File: config.mk
export PLATFORM = asap7
export DESIGN_NAME = jump_target_unit_flat
export DESIGN_NICKNAME = d
export VERILOG_FILES = /design/src/rtl/jtu_pkg.sv /design/src/rtl/jump_target_unit_if.sv /design/src/rtl/jtu_ras.sv /design/src/rtl/jump_target_unit.sv /design/src/flat_wrapper.sv
export SDC_FILE = /design/constraint.sdc
export NUM_CORES = 1
export LEC_CHECK = 0
export BUFFER_PORTS_ARGS = -buffer_cell BUFx2_ASAP7_75t_R
export CAP_MARGIN = 15
export CELL_PAD_IN_SITES_DETAIL_PLACEMENT = 1
export CELL_PAD_IN_SITES_GLOBAL_PLACEMENT = 1
export CORE_MARGIN = 0.5
export CORE_UTILIZATION = 47
export CORNER = WC
export CTS_BUF_LIST = BUFx4_ASAP7_75t_R BUFx8_ASAP7_75t_R
export DETAILED_ROUTE_END_ITERATION = 6
export GPL_ROUTABILITY_DRIVEN = 0
export PLACE_DENSITY = 0.77
export SETUP_SLACK_MARGIN = 5.0
export SLEW_MARGIN = 5
export SYNTH_ARGS = -nofsm -noshare
export SYNTH_HDL_FRONTEND = slang
export SYNTH_SLANG_ARGS = --single-unit
File: constraint.sdc
# times in ps, capacitances in fF
create_clock -name clk -period 1110 [get_ports clk]
set_clock_uncertainty 5 [all_clocks]
set_input_delay 111 -clock clk [delete_from_list [all_inputs] [get_ports clk]]
set_output_delay 111 -clock clk [all_outputs]
set_load 2 [all_outputs]
File: src/rtl/jtu_pkg.sv
`default_nettype none
// ============================================================================
// Module   : jtu_pkg
// Brief    : Shared types, reset label table and helpers for jump_target_unit.
// Revision : 1.0
// ============================================================================
package jtu_pkg;

    typedef enum logic [2:0] {
        JTU_SEQ    = 3'd0,
        JTU_DIRECT = 3'd1,
        JTU_LABEL  = 3'd2,
        JTU_CALL   = 3'd3,
        JTU_RET    = 3'd4
    } jtu_mode_t;

    localparam int LBL_DEF_N = 16;

    localparam logic [15:0] LBL_DEFAULTS [LBL_DEF_N] = '{
        16'd10,  16'd22,  16'd102, 16'd152,
        16'd196, 16'd212, 16'd8,   16'd39,
        16'd18,  16'd46,  16'd83,  16'd60,
        16'd0,   16'd0,   16'd0,   16'd0
    };

    // Computed at full width; callers truncate to PC_W, which yields the wrap.
    function automatic logic [63:0] seq_pc(input logic [63:0] pc);
        return pc + 64'd1;
    endfunction

endpackage
`default_nettype wire

File: src/rtl/jump_target_unit_if.sv
`default_nettype none
// ============================================================================
// Module   : jump_target_unit_if
// Brief    : Decode-side request and next-PC response bundle.
// Revision : 1.0
// ============================================================================
interface jump_target_unit_if #(
    parameter int PC_W  = 16,
    parameter int LBL_W = 4
);
    logic             step_i;
    logic [2:0]       mode_i;
    logic [PC_W-1:0]  pc_i;
    logic [PC_W-1:0]  direct_i;
    logic [LBL_W-1:0] label_i;
    logic             tbl_we_i;
    logic [LBL_W-1:0] tbl_waddr_i;
    logic [PC_W-1:0]  tbl_wdata_i;
    logic [PC_W-1:0]  next_pc_o;
    logic             next_pc_valid_o;
    logic             ras_full_o;
    logic             ras_empty_o;
    logic             fault_o;

    modport master (
        output step_i, mode_i, pc_i, direct_i, label_i,
               tbl_we_i, tbl_waddr_i, tbl_wdata_i,
        input  next_pc_o, next_pc_valid_o, ras_full_o, ras_empty_o, fault_o
    );

    modport slave (
        input  step_i, mode_i, pc_i, direct_i, label_i,
               tbl_we_i, tbl_waddr_i, tbl_wdata_i,
        output next_pc_o, next_pc_valid_o, ras_full_o, ras_empty_o, fault_o
    );
endinterface
`default_nettype wire

File: src/rtl/jtu_ras.sv
`default_nettype none
// ============================================================================
// Module   : jtu_ras
// Brief    : Return-address LIFO; flags derive from the registered count.
// Revision : 1.0
// ============================================================================
module jtu_ras #(
    parameter int WIDTH = 16,
    parameter int DEPTH = 4
) (
    input  wire logic             clk,
    input  wire logic             rst_n,
    input  wire logic             i_push,
    input  wire logic             i_pop,
    input  wire logic [WIDTH-1:0] i_push_data,
    output logic      [WIDTH-1:0] o_top,
    output logic                  o_full,
    output logic                  o_empty
);
    localparam int CW = $clog2(DEPTH + 1);
    localparam int AW = (DEPTH > 1) ? $clog2(DEPTH) : 1;

    logic [WIDTH-1:0] r_mem [DEPTH];
    logic [CW-1:0]    r_cnt;

    assign o_full  = (r_cnt == CW'(DEPTH));
    assign o_empty = (r_cnt == '0);
    assign o_top   = r_mem[AW'(r_cnt - CW'(1))];

    always_ff @(posedge clk) begin
        if (!rst_n) begin
            r_cnt <= '0;
        end else if (i_push && !o_full) begin
            r_mem[AW'(r_cnt)] <= i_push_data;
            r_cnt             <= r_cnt + CW'(1);
        end else if (i_pop && !o_empty) begin
            r_cnt <= r_cnt - CW'(1);
        end
    end
endmodule
`default_nettype wire

File: src/rtl/jump_target_unit.sv
`default_nettype none
// ============================================================================
// Module   : jump_target_unit
// Brief    : Registered next-PC generator with label table and return stack.
// Revision : 1.0
// ============================================================================
module jump_target_unit
    import jtu_pkg::*;
#(
    parameter int PC_W      = 16,
    parameter int LBL_W     = 4,
    parameter int RAS_DEPTH = 4
) (
    input  wire logic         clk,
    input  wire logic         rst_n,
    jump_target_unit_if.slave bus
);
    localparam int TBL_DEPTH = 2 ** LBL_W;

    logic [PC_W-1:0] r_tbl [TBL_DEPTH];
    logic [PC_W-1:0] w_def [TBL_DEPTH];
    logic [PC_W-1:0] r_next_pc;
    logic            r_valid;
    logic            r_fault;

    logic [PC_W-1:0] w_seq;
    logic [PC_W-1:0] w_tbl_rd;
    logic [PC_W-1:0] w_ras_top;
    logic [PC_W-1:0] w_next;
    logic            w_push;
    logic            w_pop;
    logic            w_fault;
    logic            w_full;
    logic            w_empty;

    for (genvar gi = 0; gi < TBL_DEPTH; gi++) begin : g_def
        if (gi < LBL_DEF_N) begin : g_rom
            assign w_def[gi] = PC_W'(LBL_DEFAULTS[gi]);
        end else begin : g_zero
            assign w_def[gi] = '0;
        end
    end

    // Table read is taken from the register, so a same-cycle write is not seen.
    always_ff @(posedge clk) begin
        if (!rst_n) begin
            for (int i = 0; i < TBL_DEPTH; i++) begin
                r_tbl[i] <= w_def[i];
            end
        end else if (bus.tbl_we_i) begin
            r_tbl[bus.tbl_waddr_i] <= bus.tbl_wdata_i;
        end
    end

    assign w_seq    = PC_W'(seq_pc(64'(bus.pc_i)));
    assign w_tbl_rd = r_tbl[bus.label_i];

    always_comb begin
        w_next  = w_seq;
        w_push  = 1'b0;
        w_pop   = 1'b0;
        w_fault = 1'b0;
        case (jtu_mode_t'(bus.mode_i))
            JTU_SEQ:    w_next = w_seq;
            JTU_DIRECT: w_next = bus.direct_i;
            JTU_LABEL:  w_next = w_tbl_rd;
            JTU_CALL: begin
                if (w_full) begin
                    w_fault = 1'b1;
                end else begin
                    w_push = bus.step_i;
                    w_next = w_tbl_rd;
                end
            end
            JTU_RET: begin
                if (w_empty) begin
                    w_fault = 1'b1;
                end else begin
                    w_pop  = bus.step_i;
                    w_next = w_ras_top;
                end
            end
            default: w_fault = 1'b1;
        endcase
    end

    jtu_ras #(
        .WIDTH (PC_W),
        .DEPTH (RAS_DEPTH)
    ) u_ras (
        .clk         (clk),
        .rst_n       (rst_n),
        .i_push      (w_push),
        .i_pop       (w_pop),
        .i_push_data (w_seq),
        .o_top       (w_ras_top),
        .o_full      (w_full),
        .o_empty     (w_empty)
    );

    always_ff @(posedge clk) begin
        if (!rst_n) begin
            r_next_pc <= '0;
            r_valid   <= 1'b0;
            r_fault   <= 1'b0;
        end else begin
            r_valid <= bus.step_i;
            if (bus.step_i) begin
                r_next_pc <= w_next;
                if (w_fault) begin
                    r_fault <= 1'b1;
                end
            end
        end
    end

    assign bus.next_pc_o       = r_next_pc;
    assign bus.next_pc_valid_o = r_valid;
    assign bus.ras_full_o      = w_full;
    assign bus.ras_empty_o     = w_empty;
    assign bus.fault_o         = r_fault;
endmodule
`default_nettype wire

File: src/flat_wrapper.sv
// flat-port wrapper written by rule: the top's interface ports become plain ports
module jump_target_unit_flat import jtu_pkg::*;
#(
    parameter int PC_W      = 16,
    parameter int LBL_W     = 4,
    parameter int RAS_DEPTH = 4
)
  (clk, rst_n, bus_step_i, bus_mode_i, bus_pc_i, bus_direct_i, bus_label_i, bus_tbl_we_i, bus_tbl_waddr_i, bus_tbl_wdata_i, bus_next_pc_o, bus_next_pc_valid_o, bus_ras_full_o, bus_ras_empty_o, bus_fault_o);
  jump_target_unit_if #(.PC_W(PC_W), .LBL_W(LBL_W)) bus_i ();
  input  wire logic clk;
  input  wire logic rst_n;
  input wire logic [$bits(bus_i.step_i)-1:0] bus_step_i;
  input wire logic [$bits(bus_i.mode_i)-1:0] bus_mode_i;
  input wire logic [$bits(bus_i.pc_i)-1:0] bus_pc_i;
  input wire logic [$bits(bus_i.direct_i)-1:0] bus_direct_i;
  input wire logic [$bits(bus_i.label_i)-1:0] bus_label_i;
  input wire logic [$bits(bus_i.tbl_we_i)-1:0] bus_tbl_we_i;
  input wire logic [$bits(bus_i.tbl_waddr_i)-1:0] bus_tbl_waddr_i;
  input wire logic [$bits(bus_i.tbl_wdata_i)-1:0] bus_tbl_wdata_i;
  output wire logic [$bits(bus_i.next_pc_o)-1:0] bus_next_pc_o;
  output wire logic [$bits(bus_i.next_pc_valid_o)-1:0] bus_next_pc_valid_o;
  output wire logic [$bits(bus_i.ras_full_o)-1:0] bus_ras_full_o;
  output wire logic [$bits(bus_i.ras_empty_o)-1:0] bus_ras_empty_o;
  output wire logic [$bits(bus_i.fault_o)-1:0] bus_fault_o;
  assign bus_i.step_i = bus_step_i;
  assign bus_i.mode_i = bus_mode_i;
  assign bus_i.pc_i = bus_pc_i;
  assign bus_i.direct_i = bus_direct_i;
  assign bus_i.label_i = bus_label_i;
  assign bus_i.tbl_we_i = bus_tbl_we_i;
  assign bus_i.tbl_waddr_i = bus_tbl_waddr_i;
  assign bus_i.tbl_wdata_i = bus_tbl_wdata_i;
  assign bus_next_pc_o = bus_i.next_pc_o;
  assign bus_next_pc_valid_o = bus_i.next_pc_valid_o;
  assign bus_ras_full_o = bus_i.ras_full_o;
  assign bus_ras_empty_o = bus_i.ras_empty_o;
  assign bus_fault_o = bus_i.fault_o;
  jump_target_unit #(.PC_W(PC_W), .LBL_W(LBL_W), .RAS_DEPTH(RAS_DEPTH)) u_core (.clk(clk), .rst_n(rst_n), .bus(bus_i));
endmodule
==> metrics.csv, run 1 <==
metric,value,unit
status,finished clean,
worstSetupPathType,reg -> out,
vias,18300,
cp.required,994,ps
slowest_delay,173,ps
viasPerCell,8.35,
synth_commonest_cells,"DFFHQNx1 (341), INVx1 (281), AND3x1 (260), AO21x1 (234), NAND2x1 (222)",
drive_above_1_share,25.1,%
cts_root_buf,BUFx8,
antenna_cells,0,
die_h,23.8,um
netlist_area,244,um2
clk_pin_slew,24,ps
critPathLaunchType,flip-flop,
end_kind,output port,
grt_use_m4,3.34,%
yosysTopAreaCell,DFFHQNx1,
top_usage_layer,M2,
core_area,516,um2
multi_input_area,119,um2
grt_pass1_wl,9490,um
syn_inst,2015,
hold_buffers,0,
clkLatencyLatePin,123,ps
portBuffers,82,
grt_max_degree,102,
avgSynthCellArea,0.121,um2
cts_tree,built,
grt_use_m3,29.2,%
netlist-cell-type-count,31,
cts.sinks,341,
gr-total-overflow,0,
place_area,243,um2
max_freq,1470,MHz
seqCellArea,99.5,um2
rsz0062_at_grt,false,
synth_warnings,1,
slowest_stage,DFFHQNx3,
synthTopCellsByArea,"DFFHQNx1 (41%), AND3x1 (9.3%), AO21x1 (8.4%)",
ys_seq_elements,341,
dieArea,566,um2
p_per_area,2540,mW/mm2
wl_per_cell,2.91,um
setup_viol,0,
final-max-slew-violation-count,0,
finalCriticalPeriod,681,ps
grt_pass1_vias,16900,
wirelength,6350,um
pin_count,83,
vdd_ir_drop_max,0.798,mV
ys_seq_area_share,40.7,%
clk_path_buf_depth,3,
die_w,23.8,um
tightest_slew,289,ps
finalCritPeriodShare,61.3,%
area_growth,4.34,%
relSlewSlack,9.62,%
cp_top_family,flip-flops,
hold_path_class,in -> reg,
cp.arrival,565,ps
crit_fanout,44,
drc,0,
antenna_left,0,
grt_use_m2,30.9,%
fillers,3488,
start_util,47.4,%
syn-num-nets,2078,
p_total,0.648,mW
setup_tns,0,ps
drtPass1Iterations,4,
final_area,255,um2
cap_violations,0,
fin_nets,2048,
hold_violations,0,
numCtsBuffers,44,
fp-row-count,84,
cellLeakagePower,3190,nW
post-dp-hpwl,3900,um
wl_m2,2420,um
synth.most_common_cell,DFFHQNx1,
async_flop_share,0,%
cts.htree.levels,2,
crit_chain,"BUFx3, NAND2x1, OR2x2, INVx1, BUFx2",
cts_resized,0,
drt-initial-drc-count,464,
crit_buf_inv,3,
m3_length,3210,um
cts_setup_buffers,0,
synth_top_area_share,40.7,%
wl_m4,613,um
track_usage,13.5,%
ys.flop_type,DFFHQNx1,
## layout make-up
class | count | area share [%]
multi-input combinational | 1215 | 46.5
sequential | 341 | 39.0
inverter | 285 | 4.93
clock buffer | 78 | 4.64
timing repair buffer | 98 | 2.95
tap | 168 | 1.92
clock inverter | 1 | 0.0286
## worst reg2reg max path: cells and delay by family, from the launching register on
family / cells / stage delay, ps
DFF: 1 / 173
and+or+nand+nor: 2 / 225
AOI/OAI and AO/OA: 3 / 256
## path summary, 6_finish.rpt
check | start | endpoint | slack (ps) | cells after the start
hold reg to reg | u_core.u_ras.r_mem[3][11] | u_core.u_ras.r_mem[3][11] | 79 | 1
setup / recovery | u_core.u_ras.r_cnt[1] | bus_ras_full_o | 429 | 5
hold / removal | bus_tbl_wdata_i[1] | u_core.r_tbl[11][1] | 37 | 2
setup reg to reg | u_core.u_ras.r_cnt[1] | u_core.bus.next_pc_o[13] | 440 | 5
## placed cells by master (no fill, tap or decap), types with 2 or more instances in the layout
| cell | synthesis | final |
|---|---|---|
| AND3x1 | 260 | 260 |
| AND5x1 | 3 | 3 |
| INVx2 | 3 | 3 |
| AOI22x1 | 2 | 2 |
| AND4x1 | 11 | 11 |
| OR3x1 | 46 | 46 |
| BUFx3 | 22 | 2 |
| BUFx5 | 0 | 3 |
| DFFHQNx1 | 341 | 340 |
| AO21x1 | 234 | 234 |
| OA211x2 | 154 | 154 |
| BUFx4 | 0 | 26 |
| NAND2x1 | 222 | 222 |
| OR2x2 | 14 | 14 |
| AO221x1 | 22 | 22 |
| OA33x2 | 24 | 24 |
| BUFx8 | 0 | 54 |
| AOI21x1 | 37 | 37 |
| XNOR2x2 | 9 | 9 |
| OA21x2 | 88 | 88 |
| NOR2x1 | 18 | 18 |
| OR4x1 | 7 | 7 |
| AND2x2 | 27 | 27 |
| OAI21x1 | 27 | 27 |
| XOR2x2 | 7 | 7 |
| BUFx2 | 142 | 90 |
| INVx1 | 281 | 281 |
## layer usage
| layer | share of wire, % | vias to the layer above |
|---|---|---|
| M5 | 1.8 | 0 |
| M1 | - | 6774 |
| M7 | 0 | - |
| M4 | 9.6 | 106 |
| M3 | 51 | 989 |
| M6 | 0 | 0 |
| M2 | 38 | 10400 |
## sequential cells by signal, indices dropped and copies added (netlist names)
name,flops
u_core.u_ras.r_mem,64
u_core.bus.fault_o,1
u_core.bus.next_pc_valid_o,1
u_core.u_ras.r_cnt,3
u_core.bus.next_pc_o,16
u_core.r_tbl,256
## kinds of logic after synthesis
logic type,synth area share [%]
AND/OR/NAND/NOR,22.1
AO/OA/AOI/OAI,25.3
buffers and inverters,10.8
flip-flops,40.7
XOR/XNOR,1.05
## metrics by stage
stage / util (%) / worst slack, ps / hold slack [ps] / instances
2_1_floorplan: - / 628 / 74.0 / 2015
6_report: 49.4 / 429 / 36.8 / 2186
5_1_grt: 49.4 / 407 / 32.1 / 2186
3_5_place_dp: 47.1 / 441 / 79.7 / 2107
3_3_place_gp: 47.1 / 458 / 78.6 / 2107
4_1_cts: 49.4 / 427 / 32.7 / 2186
## where the power goes
part / switching [mW] / leakage, nW / internal, mW / total [mW]
sequential: 0.00654 / 937 / 0.303 / 0.310
combinational: 0.0403 / 2030 / 0.0346 / 0.0769
clock: 0.103 / 217 / 0.157 / 0.261
total: 0.150 / 3190 / 0.494 / 0.648
Power figures use the tool's default switching activity.
==> inputs of run 2 (changes only) <==
==> constraint.sdc (replaced) <==
# times in ps, capacitances in fF
create_clock -name clk -period 695 [get_ports clk]
set_clock_uncertainty 5 [all_clocks]
set_input_delay 69.5 -clock clk [delete_from_list [all_inputs] [get_ports clk]]
set_output_delay 69.5 -clock clk [all_outputs]
set_load 2 [all_outputs]
==> metrics.csv, run 2 (same netlist as run 1, synthesis figures left out) <==
metric,value,unit,change
numCtsBuffers,44,,unchanged
min_from,bus_tbl_wdata_i[14],,was bus_tbl_wdata_i[1]
die_h,23.8,um,unchanged
cts_root_buf,BUFx8,,unchanged
drtPass1Iterations,4,,unchanged
cp.required,800,ps,was 994 ps
finalCritPeriodShare,82.6,%,
viasPerCell,8.28,,was 8.35
drc,0,,unchanged
cts_setup_buffers,0,,unchanged
antenna_cells,0,,unchanged
worstSetupPathType,reg -> reg,,was reg -> out
gr-total-overflow,0,,unchanged
clk_path_buf_depth,3,,unchanged
hold_path_class,in -> reg,,unchanged
tightest_slew,294,ps,was 289 ps
grt_max_degree,97,,was 102
whs_endpoint,u_core.r_tbl[12][14],,was u_core.r_tbl[11][1]
critPathLaunchType,flip-flop,,unchanged
end_kind,flip-flop,,was output port
cp.arrival,678,ps,was 565 ps
crit_fanout,15,,was 44
grt_pass1_wl,9240,um,was 9490 um
area_growth,4.89,%,was 4.34%
rsz0062_at_grt,false,,unchanged
vdd_ir_drop_max,1.08,mV,was 0.798 mV
drive_above_1_share,25.5,%,was 25.1%
cp_top_family,compound AO/OA/AOI/OAI gates,,was flip-flops
antenna_left,0,,unchanged
cts.sinks,341,,unchanged
cts_tree,built,,unchanged
fp-row-count,84,,unchanged
final-max-slew-violation-count,0,,unchanged
vias,18200,,was 18300
timing.rr.start,u_core.u_ras.r_cnt[1],,unchanged
clk_pin_slew,22,ps,was 24 ps
clkLatencyLatePin,125,ps,was 123 ps
largest_reg_flops,256,,unchanged
cellLeakagePower,3220,nW,was 3190 nW
pin_count,83,,unchanged
hold_buffers,7,,was 0
slowest_stage,DFFHQNx3,,unchanged
track_usage,13.1,%,was 13.5%
regMostFlops,u_core.r_tbl,,unchanged
wl_per_cell,2.82,um,was 2.91 um
start_util,47.4,%,unchanged
portBuffers,82,,unchanged
cts_resized,0,,unchanged
fin_nets,2060,,was 2048
setup_tns,0,ps,unchanged
crit_buf_inv,0,,was 3
cap_violations,0,,unchanged
status,finished clean,,unchanged
setup_viol,0,,unchanged
finalCriticalPeriod,574,ps,
die_w,23.8,um,unchanged
final_util,49.7,%,was 49.4%
reg2reg_slack,121,ps,was 440 ps
timing.rr.end,u_core.bus.next_pc_o[14],,was u_core.bus.next_pc_o[13]
wirelength,6200,um,was 6350 um
wl_m4,552,um,was 613 um
relSlewSlack,8.10,%,was 9.62%
p_per_area,4060,mW/mm2,was 2540 mW/mm2
most-common-layout-cells,"DFFHQNx1 (340), INVx1 (281), AND3x1 (260)",,unchanged
post-dp-hpwl,3830,um,was 3900 um
min_path_cells,2,,unchanged
grt_pass1_vias,16600,,was 16900
slowest_delay,143,ps,was 173 ps
core_area,516,um2,unchanged
wl_m2,2380,um,was 2420 um
dieArea,566,um2,unchanged
m3_length,3120,um,was 3210 um
drt-initial-drc-count,445,,was 464
cts.htree.levels,2,,unchanged
hold_violations,0,,unchanged
reg2regPathDepth,5,,unchanged
layout_commonest_cell,DFFHQNx1,,unchanged
crit_chain,"NAND3x1, AND4x1, AOI21x1, AO221x1, OA211x2",,"was BUFx3, NAND2x1, OR2x2, INVx1, BUFx2"
max_freq,1740,MHz,
-- run 2: changes by cell type in the layout (fill, tap and decap cells not counted), sizes merged --
cell / change
BUF: +9
INV: +2
-- run 2: stage by stage --
| stage | power, mW | area (um2) | std cells | hold WS, ps | setup WS, ps |
|---|---|---|---|---|---|
| 2_1_floorplan | 0.610 | 244 | 2015 | 74.0 | 247 |
| 3_3_place_gp | 0.628 | 244 | 2112 | 82.2 | 111 |
| 3_5_place_dp | 0.630 | 244 | 2112 | 83.7 | 112 |
| 4_1_cts | 1.04 | 256 | 2197 | 3.84 | 135 |
| 5_1_grt | 1.07 | 256 | 2197 | 1.99 | 118 |
| 6_report | 1.04 | 256 | 2197 | 11.0 | 121 |
-- run 2: where the power goes --
group / total [mW] / internal (mW) / leakage [nW] / switching (mW)
clock: 0.423 / 0.257 / 225 / 0.166
combinational: 0.122 / 0.0557 / 2060 / 0.0641
sequential: 0.494 / 0.483 / 937 / 0.00993
total: 1.04 / 0.796 / 3220 / 0.240
-- run 2: area by class of cell --
class / instances / area, um2
clock buffer: 75 / 12.0
clock inverter: 3 / 0.233
fill: 3496 / 259
inverter: 285 / 12.6
multi-input combinational: 1215 / 119
sequential: 341 / 99.5
tap: 168 / 4.90
timing repair buffer: 110 / 8.57
-- run 2: metal layers --
layer  up-vias  track usage, %  share of wire [%]
M3         955            27.9                 50
M7           -               0                  0
M1        6797               -                  -
M2       10300            30.6                 38
M5           0            2.59                2.4
M6           0               0                  0
M4         125            2.43                8.9
-- run 2: worst max path at each step --
stage	start	slack, ps	cells after the start	to
6_report	u_core.u_ras.r_cnt[1]	121	5	u_core.bus.next_pc_o[14]
5_1_grt	u_core.u_ras.r_cnt[1]	118	5	u_core.bus.next_pc_o[14]
4_1_cts	u_core.u_ras.r_cnt[1]	135	5	u_core.bus.next_pc_o[14]
3_5_place_dp	bus_label_i[0]	112	7	u_core.bus.next_pc_o[2]
3_3_place_gp	bus_label_i[0]	111	7	u_core.bus.next_pc_o[2]
2_1_floorplan	u_core.u_ras.r_cnt[1]	247	8	u_core.u_ras.r_mem[2][12]
==> inputs of run 3 (changes only) <==
--- a/config.mk
+++ b/config.mk
@@ -5,17 +5,18 @@
 export SDC_FILE = /design/constraint.sdc
 export NUM_CORES = 1
 export LEC_CHECK = 0
+export ABC_AREA = 1
 export BUFFER_PORTS_ARGS = -buffer_cell BUFx2_ASAP7_75t_R
 export CAP_MARGIN = 15
 export CELL_PAD_IN_SITES_DETAIL_PLACEMENT = 1
 export CELL_PAD_IN_SITES_GLOBAL_PLACEMENT = 1
 export CORE_MARGIN = 0.5
-export CORE_UTILIZATION = 47
+export CORE_UTILIZATION = 46
 export CORNER = WC
 export CTS_BUF_LIST = BUFx4_ASAP7_75t_R BUFx8_ASAP7_75t_R
 export DETAILED_ROUTE_END_ITERATION = 6
 export GPL_ROUTABILITY_DRIVEN = 0
-export PLACE_DENSITY = 0.77
+export PLACE_DENSITY = 0.78
 export SETUP_SLACK_MARGIN = 5.0
 export SLEW_MARGIN = 5
 export SYNTH_ARGS = -nofsm -noshare
==> constraint.sdc (replaced) <==
# times in ps, capacitances in fF
create_clock -name clk -period 520 [get_ports clk]
set_clock_uncertainty 5 [all_clocks]
set_input_delay 52 -clock clk [delete_from_list [all_inputs] [get_ports clk]]
set_output_delay 52 -clock clk [all_outputs]
set_load 2 [all_outputs]
==> metrics.csv, run 3 <==
metric,value,unit,change
tightest_slew,245,ps,was 294 ps
fp-row-count,84,,unchanged
seqCellArea,99.4,um2,was 99.5 um2
start_util,46.7,%,was 47.4%
cts.sinks,341,,unchanged
pin_count,83,,unchanged
grt_pass1_wl,8750,um,was 9240 um
most-common-layout-cells,"DFFHQNx1 (341), INVx1 (314), AO22x1 (242)",,"was DFFHQNx1 (340), INVx1 (281), AND3x1 (260)"
cp_top_family,flip-flops,,was compound AO/OA/AOI/OAI gates
cellLeakagePower,2910,nW,was 3220 nW
clkLatencyLatePin,125,ps,about the same
crit_fanout,18,,was 15
clk_pin_slew,23,ps,was 22 ps
clk_path_buf_depth,3,,unchanged
layout_commonest_cell,DFFHQNx1,,unchanged
hold_buffers,36,,was 7
avgSynthCellArea,0.129,um2,was 0.121 um2
ys_seq_elements,341,,unchanged
numCtsBuffers,43,,was 44
whs_endpoint,u_core.u_ras.r_mem[0][15],,was u_core.r_tbl[12][14]
critPathLaunchType,flip-flop,,unchanged
status,finished clean,,unchanged
synthTopCellsByArea,"DFFHQNx1 (41%), AO22x1 (13%), NOR2x1 (6.8%)",,"was DFFHQNx1 (41%), AND3x1 (9.3%), AO21x1 (8.4%)"
cp.required,463,ps,was 800 ps
die_w,23.9,um,was 23.8 um
min_from,bus_pc_i[15],,was bus_tbl_wdata_i[14]
fin_nets,2021,,was 2060
grt_max_degree,65,,was 97
regMostFlops,u_core.r_tbl,,unchanged
timing.rr.start,u_core.u_ras.r_cnt[0],,was u_core.u_ras.r_cnt[1]
finalCritPeriodShare,93.0,%,
vdd_ir_drop_max,1.88,mV,was 1.08 mV
ys.flop_type,DFFHQNx1,,unchanged
syn_inst,1882,,was 2015
slowest_delay,116,ps,was 143 ps
syn-num-nets,1945,,was 2078
antenna_cells,0,,unchanged
drtPass1Iterations,3,,was 4
setup_ws,36.4,ps,was 121 ps
wirelength,5680,um,was 6200 um
drt-initial-drc-count,252,,was 445
ys_seq_area_share,41.0,%,was 40.7%
cts.htree.levels,2,,unchanged
final_cells,2156,,was 2197
synth_warnings,1,,unchanged
synth_commonest_cells,"DFFHQNx1 (341), INVx1 (318), AO22x1 (242), NOR2x1 (187), AO21x1 (152)",,"was DFFHQNx1 (341), INVx1 (281), AND3x1 (260), AO21x1 (234), NAND2x1 (222)"
synth_top_area_share,41.0,%,was 40.7%
place_ws,62.7,ps,was 112 ps
setup_tns,0,ps,unchanged
p_per_area,5250,mW/mm2,was 4060 mW/mm2
place_area,247,um2,was 244 um2
slowest_stage,DFFHQNx1,,was DFFHQNx3
area_growth,7.72,%,was 4.89%
setup_viol,0,,unchanged
hold_violations,0,,unchanged
cap_violations,0,,unchanged
final-max-slew-violation-count,0,,unchanged
crit_buf_inv,2,,was 0
largest_reg_flops,256,,unchanged
drc,0,,unchanged
async_flop_share,0,%,unchanged
netlist_area,242,um2,was 244 um2
final_area,261,um2,was 256 um2
reg2regPathDepth,8,,was 5
core_area,519,um2,was 516 um2
dieArea,574,um2,was 566 um2
portBuffers,82,,unchanged
grt_pass1_vias,16000,,was 16600
cts_setup_buffers,0,,unchanged
p_total,1.37,mW,was 1.04 mW
drive_above_1_share,18.0,%,was 25.5%
viasPerCell,7.75,,was 8.28
multi_input_area,119,um2,about the same
worstSetupPathType,reg -> out,,was reg -> reg
vias,16700,,was 18200
cp.arrival,427,ps,was 678 ps
gr-total-overflow,0,,unchanged
antenna_left,0,,unchanged
netlist-cell-type-count,31,,unchanged
end_kind,output port,,was flip-flop
cts_tree,built,,unchanged
min_path_cells,4,,was 2
fillers,3381,,was 3496
hold_path_class,in -> reg,,unchanged
wl_per_cell,2.63,um,was 2.82 um
yosysTopAreaCell,DFFHQNx1,,unchanged
reg2reg_slack,39,ps,was 121 ps
synth.most_common_cell,DFFHQNx1,,unchanged
finalCriticalPeriod,484,ps,
timing.rr.end,u_core.bus.next_pc_o[0],,was u_core.bus.next_pc_o[14]
cts_resized,0,,unchanged
max_freq,2070,MHz,
relSlewSlack,23.5,%,was 8.10%
placed_cells,2044,,was 2112
crit_chain,"NAND2x2, BUFx5, NOR2x1, BUFx2",,"was NAND3x1, AND4x1, AOI21x1, AO221x1, OA211x2"
rsz0062_at_grt,false,,unchanged
die_h,23.9,um,was 23.8 um
post-dp-hpwl,3760,um,was 3830 um
track_usage,12.0,%,was 13.1%
cts_root_buf,BUFx8,,unchanged
-- run 3: how the worst max path moves through the flow --
stage	start	end	slack [ps]	cells past startpoint
floorplan	u_core.u_ras.r_cnt[0]	u_core.u_ras.r_mem[2][10]	104	8
global placement	u_core.u_ras.r_cnt[0]	u_core.bus.next_pc_o[7]	72	7
detailed placement	u_core.u_ras.r_cnt[0]	u_core.bus.next_pc_o[10]	63	8
global route	u_core.u_ras.r_cnt[0]	bus_ras_empty_o	15	4
CTS	u_core.u_ras.r_cnt[0]	bus_ras_empty_o	30	4
finish	u_core.u_ras.r_cnt[0]	bus_ras_empty_o	36	4
-- run 3: per-layer routing --
| layer | global-route usage [%] | up-vias | wire, um |
|---|---|---|---|
| M4 | 2.22 | 101 | 409 |
| M7 | 0 | - | 0 |
| M3 | 25.3 | 740 | 2860 |
| M1 | - | 6426 | - |
| M5 | 1.75 | 0 | 92 |
| M2 | 28.6 | 9452 | 2310 |
| M6 | 0 | 0 | 0 |
-- run 3: layout make-up --
type | count | area share (%)
Sequential cell | 341 | 38.1
Clock buffer | 69 | 4.07
Multi-Input combinational cell | 1093 | 45.5
Timing Repair Buffer | 158 | 4.81
Tap cell | 168 | 1.88
Inverter | 321 | 5.45
Clock inverter | 6 | 0.173
-- run 3: worst min-delay path, stage by stage --
cell and delay, ps:
BUFx2 26, AOI21x1 13, NOR2x1 26, AO21x1 38
-- run 3: where the power goes --
| group | internal, mW | switching (mW) | leakage (nW) |
|---|---|---|---|
| Sequential | 0.650 | 0.0183 | 945 |
| Clock | 0.305 | 0.220 | 201 |
| Combinational | 0.0716 | 0.102 | 1760 |
-- run 3: logic make-up after synthesis --
family                    Yosys count  share of synthesized area (%)
and+or+nand+nor                   342                           12.7
DFF                               341                           41.0
xor gates and xnor gates           13                          0.861
buffers and inverters             448                           9.92
AOI/OAI and AO/OA                 738                           35.4
-- run 3: per-stage QoR --
stage                     hold slack (ps)  util (%)
final                                7.86      50.3
after global routing                 2.19      50.3
after CTS                           0.447      50.2
after detailed placement             74.4      47.6
after global placement               74.1      47.6
after floorplan                      57.1         -
